$ cat config.mk
export PLATFORM = asap7
export DESIGN_NAME = io_ctrl
export DESIGN_NICKNAME = d
export VERILOG_FILES = /design/src/rtl/io_ctrl.sv
export SDC_FILE = /design/constraint.sdc
export NUM_CORES = 1
export LEC_CHECK = 0
export BUFFER_PORTS_ARGS = -buffer_cell BUFx2_ASAP7_75t_R
export CORE_AREA = 1 1 12 12.2
export CORNER = TC
export CTS_CLUSTER_DIAMETER = 15
export DETAILED_ROUTE_END_ITERATION = 10
export DIE_AREA = 0 0 13 13.2
export MAX_ROUTING_LAYER = M5
export PLACE_DENSITY_LB_ADDON = 0.05
export SYNTH_ARGS = -nofsm -noshare
export SYNTH_HDL_FRONTEND = slang
export SYNTH_SLANG_ARGS = --single-unit
export TNS_END_PERCENT = 100
$ cat constraint.sdc
# times in ps, capacitances in fF
create_clock -name clk -period 281 [get_ports clk]
set_input_delay 0 -clock clk [delete_from_list [all_inputs] [get_ports clk]]
set_output_delay 0 -clock clk [all_outputs]
set_load 2 [all_outputs]
$ cat src/rtl/io_ctrl.sv
// io_ctrl: CPU-facing user I/O block. A debounced confirm button captures the
// switch value into du during an input instruction. Output instructions queue
// dm values for the 7-segment display.
// Ports: clk/rst_n (async active-low); inop/outop instruction strobes; bt raw
//   button; in switches; dm value to display; du captured input; disp/disp_valid
//   display value and "something shown" flag; await combinational CPU stall.
// Latency: du loads on the press edge and disp follows the FIFO head. In the
//   register build, disp updates the cycle after outop.
// Backpressure: await holds the CPU while an input is pending. It also holds
//   the CPU while outop hits a FIFO that cannot take an entry this cycle.
// Config: define IO_CTRL_OUTFIFO_EN for the FIFO with a hold timer. Without it,
//   the build uses a single output register.
module io_ctrl #(
  parameter int DATA_W      = 32,
  parameter int IN_W        = 14,
  parameter int DISP_W      = 14,
  parameter int DEB_CYCLES  = 50000,
  parameter int OUT_DEPTH   = 4,
  parameter int HOLD_CYCLES = 25000000
) (
  input  logic              clk,
  input  logic              rst_n,
  input  logic              inop,
  input  logic              outop,
  input  logic              bt,
  input  logic [IN_W-1:0]   in,
  input  logic [DATA_W-1:0] dm,
  output logic [DATA_W-1:0] du,
  output logic [DISP_W-1:0] disp,
  output logic              disp_valid,
  output logic              await
);

  localparam int DW = $clog2(DEB_CYCLES + 1);
  localparam logic [DW-1:0] DEB_LAST = DW'(DEB_CYCLES - 1);

  typedef enum logic [1:0] {S_IDLE, S_WAIT_REL, S_WAIT_PRESS, S_DONE} state_t;

  logic          bt_s1, bt_s2;
  logic          deb_lvl;
  logic [DW-1:0] deb_cnt;
  logic          press;
  state_t        state, state_nxt;
  logic          du_load;
  logic          out_stall;

  // Button synchroniser and debouncer. The level flips on the DEB_CYCLES-th
  // consecutive sample that disagrees with it. A flip to 1 is the press event.
  // The press event is registered, so it is high for exactly the first cycle
  // that deb_lvl reads 1.
  always_ff @(posedge clk or negedge rst_n) begin
    if (!rst_n) begin
      bt_s1   <= 1'b0;
      bt_s2   <= 1'b0;
      deb_lvl <= 1'b0;
      deb_cnt <= '0;
      press   <= 1'b0;
    end else begin
      bt_s1 <= bt;
      bt_s2 <= bt_s1;
      press <= 1'b0;
      if (bt_s2 == deb_lvl) begin
        deb_cnt <= '0;
      end else if (deb_cnt == DEB_LAST) begin
        deb_lvl <= bt_s2;
        deb_cnt <= '0;
        press   <= bt_s2;
      end else begin
        deb_cnt <= deb_cnt + DW'(1);
      end
    end
  end

  // Input FSM. Dropping inop abandons a pending capture.
  always_ff @(posedge clk or negedge rst_n) begin
    if (!rst_n) state <= S_IDLE;
    else        state <= state_nxt;
  end

  always_comb begin
    state_nxt = state;
    du_load   = 1'b0;
    case (state)
      S_IDLE:       if (inop) state_nxt = deb_lvl ? S_WAIT_REL : S_WAIT_PRESS;
      S_WAIT_REL:   if (!inop) state_nxt = S_IDLE;
                    else if (!deb_lvl) state_nxt = S_WAIT_PRESS;
      S_WAIT_PRESS: if (!inop) state_nxt = S_IDLE;
                    else if (press) begin
                      du_load   = 1'b1;
                      state_nxt = S_DONE;
                    end
      S_DONE:       state_nxt = S_IDLE;
      default:      state_nxt = S_IDLE;
    endcase
  end

  always_ff @(posedge clk or negedge rst_n) begin
    if (!rst_n)       du <= '0;
    else if (du_load) du <= DATA_W'(in);
  end

  assign await = (inop && (state != S_DONE)) || (outop && !inop && out_stall);

`ifdef IO_CTRL_OUTFIFO_EN
  localparam int AW = (OUT_DEPTH > 1) ? $clog2(OUT_DEPTH) : 1;
  localparam int CW = $clog2(OUT_DEPTH + 1);
  localparam int HW = $clog2(HOLD_CYCLES + 1);
  localparam logic [HW-1:0] HOLD_LAST = HW'(HOLD_CYCLES - 1);

  logic [DISP_W-1:0] mem [OUT_DEPTH];
  logic [AW-1:0]     wr_ptr, rd_ptr;
  logic [CW-1:0]     count;
  logic [HW-1:0]     hold_cnt;
  logic              full, pop, push;
  logic              unused_dm;

  assign unused_dm = ^dm;
  assign full      = (count == CW'(OUT_DEPTH));
  // The head leaves only after a full hold and only if a successor is waiting.
  // The last entry therefore stays on the display indefinitely.
  assign pop       = (count > CW'(1)) && (hold_cnt == HOLD_LAST);
  // A slot freed by a same-cycle pop is usable at once. The stall therefore
  // reflects "cannot accept now" rather than raw occupancy.
  assign out_stall = full && !pop;
  assign push      = outop && !inop && !out_stall;
  // Entries are zero after reset, so the empty FIFO displays 0.
  assign disp      = mem[rd_ptr];

  always_ff @(posedge clk or negedge rst_n) begin
    if (!rst_n) begin
      for (int i = 0; i < OUT_DEPTH; i++) mem[i] <= '0;
      wr_ptr     <= '0;
      rd_ptr     <= '0;
      count      <= '0;
      hold_cnt   <= '0;
      disp_valid <= 1'b0;
    end else begin
      if (push) begin
        mem[wr_ptr] <= dm[DISP_W-1:0];
        wr_ptr      <= wr_ptr + AW'(1);
        disp_valid  <= 1'b1;
      end
      if (pop) begin
        rd_ptr   <= rd_ptr + AW'(1);
        hold_cnt <= '0;
      end else if ((count != '0) && (hold_cnt != HOLD_LAST)) begin
        hold_cnt <= hold_cnt + HW'(1);
      end
      case ({push, pop})
        2'b10:   count <= count + CW'(1);
        2'b01:   count <= count - CW'(1);
        default: count <= count;
      endcase
    end
  end
`else
  logic [DISP_W-1:0] out_reg;
  logic              unused_cfg;

  assign unused_cfg = (^dm) ^ (OUT_DEPTH > 0) ^ (HOLD_CYCLES > 0);
  assign out_stall  = 1'b0;
  assign disp       = out_reg;

  always_ff @(posedge clk or negedge rst_n) begin
    if (!rst_n) begin
      out_reg    <= '0;
      disp_valid <= 1'b0;
    end else if (outop && !inop) begin
      out_reg    <= dm[DISP_W-1:0];
      disp_valid <= 1'b1;
    end
  end
`endif

endmodule
# Word-level counts from Yosys, hierarchy flattened

Index checks and enable logic that the tools add are counted.

Output and inout bits: 48
Word-level logic and storage cells: 40
Flip-flop bits (word level): 51

Bitwise gates (word level): 1
Mux-type cells: 14
Reductions and logical operators: 6
Equal/unequal tests: 9
Add/sub/neg operators: 1

Operator list:

| kind                                          | count |
|---|---|
| two-way mux 16 bit                            | 2 |
| adder 16 x 1 -> 16 bit, second input constant | 1 |
| == test 16 bit, second input constant         | 1 |
| two-way mux 2 bit                             | 6 |
| case mux 2 bit (4 select lines)               | 1 |
| != test 3 bit, second input constant          | 2 |
| two-way mux 1 bit                             | 5 |
| == test 2 bit, second input constant          | 2 |
| != test 2 bit, second input constant          | 2 |
| AND reduction 3 bit                           | 1 |
| == test 2 x 1 -> 1 bit, second input constant | 1 |
| logical AND 1 bit                             | 2 |
| logical NOT 2 bit                             | 1 |
| AND reduction 2 bit                           | 1 |
| == test 1 bit                                 | 1 |
| logical NOT 1 bit                             | 1 |
| inverter 1 bit                                | 1 |

# Depth between registers and ports, before layout

Gate-level depths: netlist of the first run.

Word-level depth: 3
Depth in mapped cells: 6
Mapped depth without buffers: 4

# Worst setup path after synthesis of the first run

No wires, ideal clock.

Kind: reg2reg
Start: register deb_cnt[0]
End: register deb_cnt[8]
Slack: 12.2 ps
Stages on the path, launching flop included: 6
Period minus slack after synthesis: 268.8 ps
Arrival: 250.1 ps
Library setup time: 18.7 ps
Cells stage by stage: DFFASRHQNx1 > OR5x1 > BUFx3 > OR4x1 > XOR2x2 > AND2x2

Longest elaborated chain between the ends: 3
Elaborated cells on any way between the ends: 4
Classes of those cells: 1 x add/sub; 1 x eq/ne; 2 x mux

RTL lines:

| what                                                     | line   | RTL |
|---|---|---|
| start: declaration                                       | 41     | `logic [DW-1:0] deb_cnt;` |
| start signal: assignment                                 | 69     | `deb_cnt <= deb_cnt + DW'(1);` |
| adder 16 x 1 -> 16 bit or == test 16 bit (tied branches) | 69, 64 |  |
| two-way mux 16 bit *                                     | 64     | `end else if (deb_cnt == DEB_LAST) begin` |
| two-way mux 16 bit *                                     | 62     | `if (bt_s2 == deb_lvl) begin` |

Every way passes the cells marked *; elsewhere a longest branch is shown, timed or not.
A chain may end at the register's enable or synchronous reset.

# Worst setup path after layout of the first run

Start: register deb_cnt[0]
End: register deb_cnt[15]

The elaborated chain is that of the path after synthesis.

==> results of run 1 <==
[worst max-delay path by stage]
| stage | end | slack [ps] | from | cells after the start |
|---|---|---|---|---|
| finish | deb_cnt[15] | 10 | deb_cnt[0] | 4 |
| global route | deb_cnt[15] | 2 | deb_cnt[0] | 4 |
| CTS | deb_cnt[15] | 10 | deb_cnt[0] | 4 |
| detailed placement | deb_cnt[15] | 12 | deb_cnt[0] | 4 |
| global placement | deb_cnt[15] | 13 | deb_cnt[0] | 4 |
| floorplan | deb_cnt[8] | 12 | deb_cnt[0] | 5 |
[final cells by class]
class,count,area [um^2]
clock buffers,6,0.714
well taps,82,2.39
tie cells,69,3.02
flip-flops and latches,51,19.3
clock inverters,1,0.102
inverters,40,1.75
repair buffers,165,12.2
multi-input cells,120,11.9
fillers,687,70.0
[synthesized netlist by cell type, types with 2 or more instances]
library cell	n	area (um^2)
AND2x2	6	0.525
OR4x1	9	0.919
OAI21x1	7	0.816
AND3x1	22	1.92
OR5x1	2	0.233
DFFASRHQNx1	51	19.3
OR4x2	2	0.233
NAND2x1	21	1.84
BUFx3	3	0.262
AO21x1	15	1.31
OA21x2	17	1.74
OR3x1	6	0.525
XOR2x2	3	0.481
OA211x2	3	0.350
BUFx2	23	1.68
INVx1	40	1.75
[cell families after synthesis]
group                  after synthesis  share of synthesized area [%]
AO/OA/AOI/OAI                       44                           13.0
AND/OR/NAND/NOR                     71                           18.7
flip-flops                          51                           55.2
buffers and inverters               66                           10.5
other                                2                          0.250
XOR/XNOR                             5                           2.33
[power by group]
group | internal, mW | switching (mW) | leakage, nW
Clock | 0.0497 | 0.0676 | 1.03
Sequential | 0.168 | 0.00603 | 8.57
Combinational | 0.0474 | 0.0443 | 26.0
[worst min-delay path, stage by stage]
cell	delay, ps
BUFx2	15
BUFx2	17
BUFx2	17
BUFx2	17
BUFx2	17
[per-stage QoR]
step	total power, mW	setup slack (ps)	area, um^2
6_report	0.383	9.85	51.4
5_1_grt	0.400	1.64	51.4
4_1_cts	0.388	9.63	51.3
3_5_place_dp	0.250	11.8	43.7
3_3_place_gp	0.250	13.0	43.7
2_1_floorplan	0.225	12.2	38.0
[flip-flops by register name, summed over array words and instances (netlist names)]
| signal | count |
|---|---|
| du | 14 |
| bt_s2 | 1 |
| state | 2 |
| deb_cnt | 16 |
| disp_valid | 1 |
| deb_lvl | 1 |
| press | 1 |
| bt_s1 | 1 |
| disp | 14 |
[cells in the final DEF (no fill, tap or decap), types with 2 or more instances in the layout]
cell and count:
BUFx2 156, DFFASRHQNx1 51, TIEHIx1 51, INVx1 40, AND3x1 22, NAND2x1 21, TIELOx1 18, OA21x2 17
AO21x1 15, OR4x1 9, BUFx3 9, OAI21x1 7, OR3x1 6, AND2x2 6, BUFx4 5, XOR2x2 3
OA211x2 3, OR5x1 2, OR4x2 2
[layer usage]
layer	GRT usage, %	part of all wire (%)	vias to the layer above
M5	2.10	4.3	0
M3	10.4	47	126
M7	-	0	-
M4	2.15	7.1	41
M1	-	-	1109
M6	-	0	0
M2	11.2	41	1465
==> run summary, run 1 <==
status = finished clean
CP peak stage delay = 77 ps
# clock sinks = 51
M4 WL = 51 um
critical path class = reg2reg
Synth-to-Final Area Change = 46.7%
P per Cell Area = 7460 mW/mm^2
die area = 172 um^2
cts bufs inserted = 5
Async S/R FF share, synth = 100%
number of global-route vias before repair = 2698
crit end category = flop
Hold WS = 5.01 ps
VDD IR max = 3550 uV
RR Startpoint = deb_cnt[0]
Final nets = 503
largest net degree at the start of global routing = 52
Clock Skews = 3.74 ps
hold worst-path end = bt_s1
Worst path slowest cell = DFFASRHQNx1
routed wl M3 = 336 um
CTS tree = built
Yosys warnings = 1
Via density = 5.13
Worst Min Path Start = bt
critical path launch point type = flop
Worst EP required = 325 ps
reg-to-reg endpoint = deb_cnt[15]
Synth cell types = 25
setup_tns = 0 ps
DRT Pass-1 Iters = 2
DRC = 0
fin crit share = 96.5%
Die Y = 13.2 um
Least-Margin Pin Slew = 225 ps
H-tree Lvls = 2
Clk pin slew, worst setup/hold paths = 28 ps
worst skew pair latency = 59 ps
first-pass GRT wire length = 1170 um
routed via count = 2741
min Tclk post-route = 271 ps
worst r2r path cells = 4
final WL = 714 um
CTS max path bufs = 2
post-CTS resize count = 0
Core Area = 121 um^2
Synth Flop Type = DFFASRHQNx1
diodes inserted = 0
Final Hold Viols = 0
RSZ-0062 raised after global routing = no
Tot GR Track Use = 6.83%
initial core utilization = 28.9%
# hold bufs at CTS = 93
max-slew violations = 0
Die W = 13 um
LEAKAGE = 35.6 nW
Gate Count Post-Synth = 239
Highest Clock Rate = 3690 MHz
Port Buffer Count = 62
Syn Std Cell Area = 35.0 um^2
Critical Path, Cell by Cell = OR5x1, OR3x1, OAI21x1, AND3x2
Yosys reg bits = 51
CTS Root Cell = BUFx4
Worst path top cell family by delay = simple AND/OR/NAND/NOR gates
Post-CTS Setup Bufs = 0
Antenna Nets Post-Route = 0
site row count = 41
Rel. slew slack = 29.7%
GPL Wtd Cong = 0.551
wl on M2 = 293 um
Finished Core Util = 42.3%
CP arrival = 316 ps
detailed placement HPWL = 483 um
hold crit path type = in2reg
hold depth = 5
I/O pin count = 99
DRT iter0 DRCs = 58
Crit Path Max Fanout = 9
Max Cap Viol = 0
total gr overflow = 0
fraction of layout cells with a size suffix above 1 = 45.6%
Final setup viols = 0
FF-to-FF setup slack = 10 ps
Cell Count Post-Placement = 433
WL/cell = 1.34 um
final cell count without fillers = 534
syn avg cell area = 0.147 um^2
WP buf/inv = 0
sequential-to-total area share from yosys stat = 55.2%
(Power assumes the default switching activity.)
==> run 2, diff against run 1 <==
--- a/config.mk
+++ b/config.mk
@@ -5,12 +5,14 @@
 export SDC_FILE = /design/constraint.sdc
 export NUM_CORES = 1
 export LEC_CHECK = 0
+export ABC_AREA = 1
 export BUFFER_PORTS_ARGS = -buffer_cell BUFx2_ASAP7_75t_R
-export CORE_AREA = 1 1 12 12.2
+export CAP_MARGIN = 30
+export CORE_AREA = 1 1 12.8 13
 export CORNER = TC
 export CTS_CLUSTER_DIAMETER = 15
 export DETAILED_ROUTE_END_ITERATION = 10
-export DIE_AREA = 0 0 13 13.2
+export DIE_AREA = 0 0 13.8 14
 export MAX_ROUTING_LAYER = M5
 export PLACE_DENSITY_LB_ADDON = 0.05
 export SYNTH_ARGS = -nofsm -noshare
==> run 2 against run 1 <==
- non-clock buffer count decreased by 7
- sequential share of layout area decreased by 3.3 points
- clock power increased by 10%
- routed wire length increased by 14%
- die area increased by 13%
- highest routed layer unchanged
- synthesized cell count increased by 25%
==> run summary, run 2 <==
Top reg by flops = deb_cnt (unchanged)
I/O pin count = 99 (unchanged)
Post-CTS Setup Bufs = 0 (unchanged)
CTS tree = built (unchanged)
Gate Count Post-Synth = 299 (was 239)
post-synth top area share = 47.7% (was 55.2%)
status = finished clean (unchanged)
hold crit path type = in2async (was in2reg)
Tot GR Track Use = 7.07% (was 6.83%)
RR Startpoint = state[0] (was deb_cnt[0])
Placed Area = 48.7 um^2 (was 43.7 um^2)
die area = 193 um^2 (was 172 um^2)
Least-Margin Pin Slew = 171 ps (was 225 ps)
WL/cell = 1.37 um (was 1.34 um)
main combinational cell family by area after synthesis = simple AND/OR/NAND/NOR gates (unchanged)
Commonest cells post-synth = DFFASRHQNx1 (51), INVx1 (50), NAND2x1 (42), NOR2x1 (30) (was DFFASRHQNx1 (51), INVx1 (40), BUFx2 (23), AND3x1 (22), NAND2x1 (21))
crit path from = state[0] (was deb_cnt[0])
Synth cell types = 28 (was 25)
routed wl M3 = 392 um (was 336 um)
post-synthesis simple-gate area fraction = 26.5% (was 18.7%)
LEAKAGE = 38.3 nW (was 35.6 nW)
P_int = 0.279 mW (was 0.265 mW)
diodes inserted = 0 (unchanged)
Worst EP required = 325 ps (about the same)
CP arrival = 310 ps (was 316 ps)
M4 WL = 41 um (was 51 um)
post-synthesis adder-cell area fraction = 0% (unchanged)
wl on M2 = 330 um (was 293 um)
number of global-route vias before repair = 3070 (was 2698)
Yosys reg bits = 51 (unchanged)
min Tclk post-route = 267 ps (was 271 ps)
# clock sinks = 51 (unchanged)
VDD IR max = 2910 uV (was 3550 uV)
detailed placement HPWL = 566 um (was 483 um)
Sw Share = 30.9% (was 30.8%)
final WL = 815 um (was 714 um)
Core Area = 140 um^2 (was 121 um^2)
routed via count = 3017 (was 2741)
site row count = 44 (was 41)
total gr overflow = 0 (unchanged)
DRT Pass-1 Iters = 3 (was 2)
Final Hold Viols = 0 (unchanged)
Via density = 5.07 (was 5.13)
critical path launch point type = flop (unchanged)
P per Cell Area = 7160 mW/mm^2 (was 7460 mW/mm^2)
most common cell in the netlist = DFFASRHQNx1 (unchanged)
Sequential Power Share = 44.2% (was 45.5%)
Compound-Gate Fraction of Synth Area = 12.6% (was 13.0%)
Max Cap Viol = 0 (unchanged)
xor/xnor share of the synthesized area = 1.58% (was 2.33%)
Hold WS = 1.40 ps (was 5.01 ps)
post-synth top area cell = DFFASRHQNx1 (unchanged)
max-slew violations = 0 (unchanged)
Finished Core Util = 40.3% (was 42.3%)
Gate power share = 23.8% (was 23.9%)
Rel. slew slack = 46.5% (was 29.7%)
syn avg cell area = 0.135 um^2 (was 0.147 um^2)
initial core utilization = 29.0% (was 28.9%)
Crit Path Max Fanout = 28 (was 9)
clock power share = 32.0% (was 30.6%)
DRT iter0 DRCs = 38 (was 58)
Clk pin slew, worst setup/hold paths = 28 ps (about the same)
sequential-to-total area share from yosys stat = 47.7% (was 55.2%)
worst r2r path cells = 6 (was 4)
H-tree Lvls = 2 (unchanged)
post-CTS resize count = 0 (unchanged)
first-pass GRT wire length = 1360 um (was 1170 um)
NetSw = 0.125 mW (was 0.118 mW)
Syn Std Cell Area = 40.5 um^2 (was 35.0 um^2)
DRC = 0 (unchanged)
Highest Clock Rate = 3750 MHz (was 3690 MHz)
fin crit share = 94.8% (was 96.5%)
Final nets = 557 (was 503)
critical path class = reg2reg (unchanged)
most frequent cells in the layout = BUFx2 (154), DFFASRHQNx1 (51), TIEHIx1 (51) (was BUFx2 (156), DFFASRHQNx1 (51), TIEHIx1 (51))
CTS Root Cell = BUFx4 (unchanged)
Die W = 13.8 um (was 13 um)
Pwr Total = 0.403 mW (was 0.383 mW)
Synth-to-Final Area Change = 39.1% (was 46.7%)
Yosys warnings = 1 (unchanged)
crit end category = flop (unchanged)
RSZ-0062 raised after global routing = no (unchanged)
Async S/R FF share, synth = 100% (unchanged)
Antenna Nets Post-Route = 0 (unchanged)
Final setup viols = 0 (unchanged)
# hold bufs at CTS = 92 (was 93)
fraction of layout cells with a size suffix above 1 = 40.2% (was 45.6%)
max FFs per register = 16 (unchanged)
largest net degree at the start of global routing = 52 (unchanged)
most common cell after layout, fill and taps aside = BUFx2 (unchanged)
worst skew pair latency = 60 ps (was 59 ps)
Die Y = 14 um (was 13.2 um)
Port Buffer Count = 62 (unchanged)
Clock Skews = 3.74 ps (about the same)
cts bufs inserted = 5 (unchanged)
fin area = 56.3 um^2 (was 51.4 um^2)
ranking of synthesized cells by area = DFFASRHQNx1 (48%), NAND2x1 (9.1%), NOR2x1 (6.5%), INVx1 (5.4%), AO21x1 (4.5%) (was DFFASRHQNx1 (55%), AND3x1 (5.5%), NAND2x1 (5.2%), INVx1 (5.0%), OA21x2 (5.0%))
CTS max path bufs = 2 (unchanged)
Synth Flop Type = DFFASRHQNx1 (unchanged)
GPL Wtd Cong = 0.527 (was 0.551)
setup_tns = 0 ps (unchanged)
==> run 2: logic make-up (layout without fill, tap and decap cells) <==
family                    Yosys count  count (layout)
xor gates and xnor gates            4               4
other                               2              69
buffers and inverters              78             219
and+or+nand+nor                   113             113
AOI/OAI and AO/OA                  51              51
DFF                                51              51
==> run 2: metal layers <==
metal / vias up / share of wire (%) / GRT usage [%]
M6: 0 / 0 / -
M3: 111 / 48 / 10.8
M7: - / 0 / -
M1: 1241 / - / -
M5: 0 / 6.3 / 2.37
M4: 57 / 5.0 / 1.89
M2: 1608 / 40 / 11.6
==> run 2: worst max-delay path, cell delays in order, from the launching register on <==
cell and delay [ps]:
DFFASRHQNx1 77, INVx1 18, OR4x1 38, BUFx3 42, NAND2x1 24, OA21x2 24, BUFx2 18
==> run 2: final timing paths <==
kind,endpoint,slack (ps)
min,disp_valid,1
min reg2reg,bt_s2,46
max reg2reg,du[1],14
max in group asynchronous,du[1],232
max,du[1],14
min in group clk,bt_s1,6
==> run 2: power by group through the flow <==
stage / clock network [mW] / logic, mW / registers (mW)
floorplan: 0 / 0.0519 / 0.182
global placement: 0 / 0.0757 / 0.183
detailed placement: 0 / 0.0756 / 0.183
CTS: 0.135 / 0.0963 / 0.178
global route: 0.141 / 0.102 / 0.179
finish: 0.129 / 0.0959 / 0.178
==> run 2: metrics by stage <==
stage / setup WS (ps) / instances
floorplan: 58.1 / 366
detailed placement: 39.2 / 495
finish: 14.5 / 595
global placement: 38.6 / 495
CTS: 19.3 / 595
global route: 4.13 / 595
==> run 2: final cells by class <==
cell class | instances | area [um^2]
clock buffer | 7 | 0.889
sequential | 51 | 19.3
multi-input combinational | 168 | 16.5
fill | 787 | 83.5
tap | 88 | 2.57
tie | 69 | 3.02
timing repair buffer | 158 | 11.6
inverter | 53 | 2.41
clock inverter | 1 | 0.0729
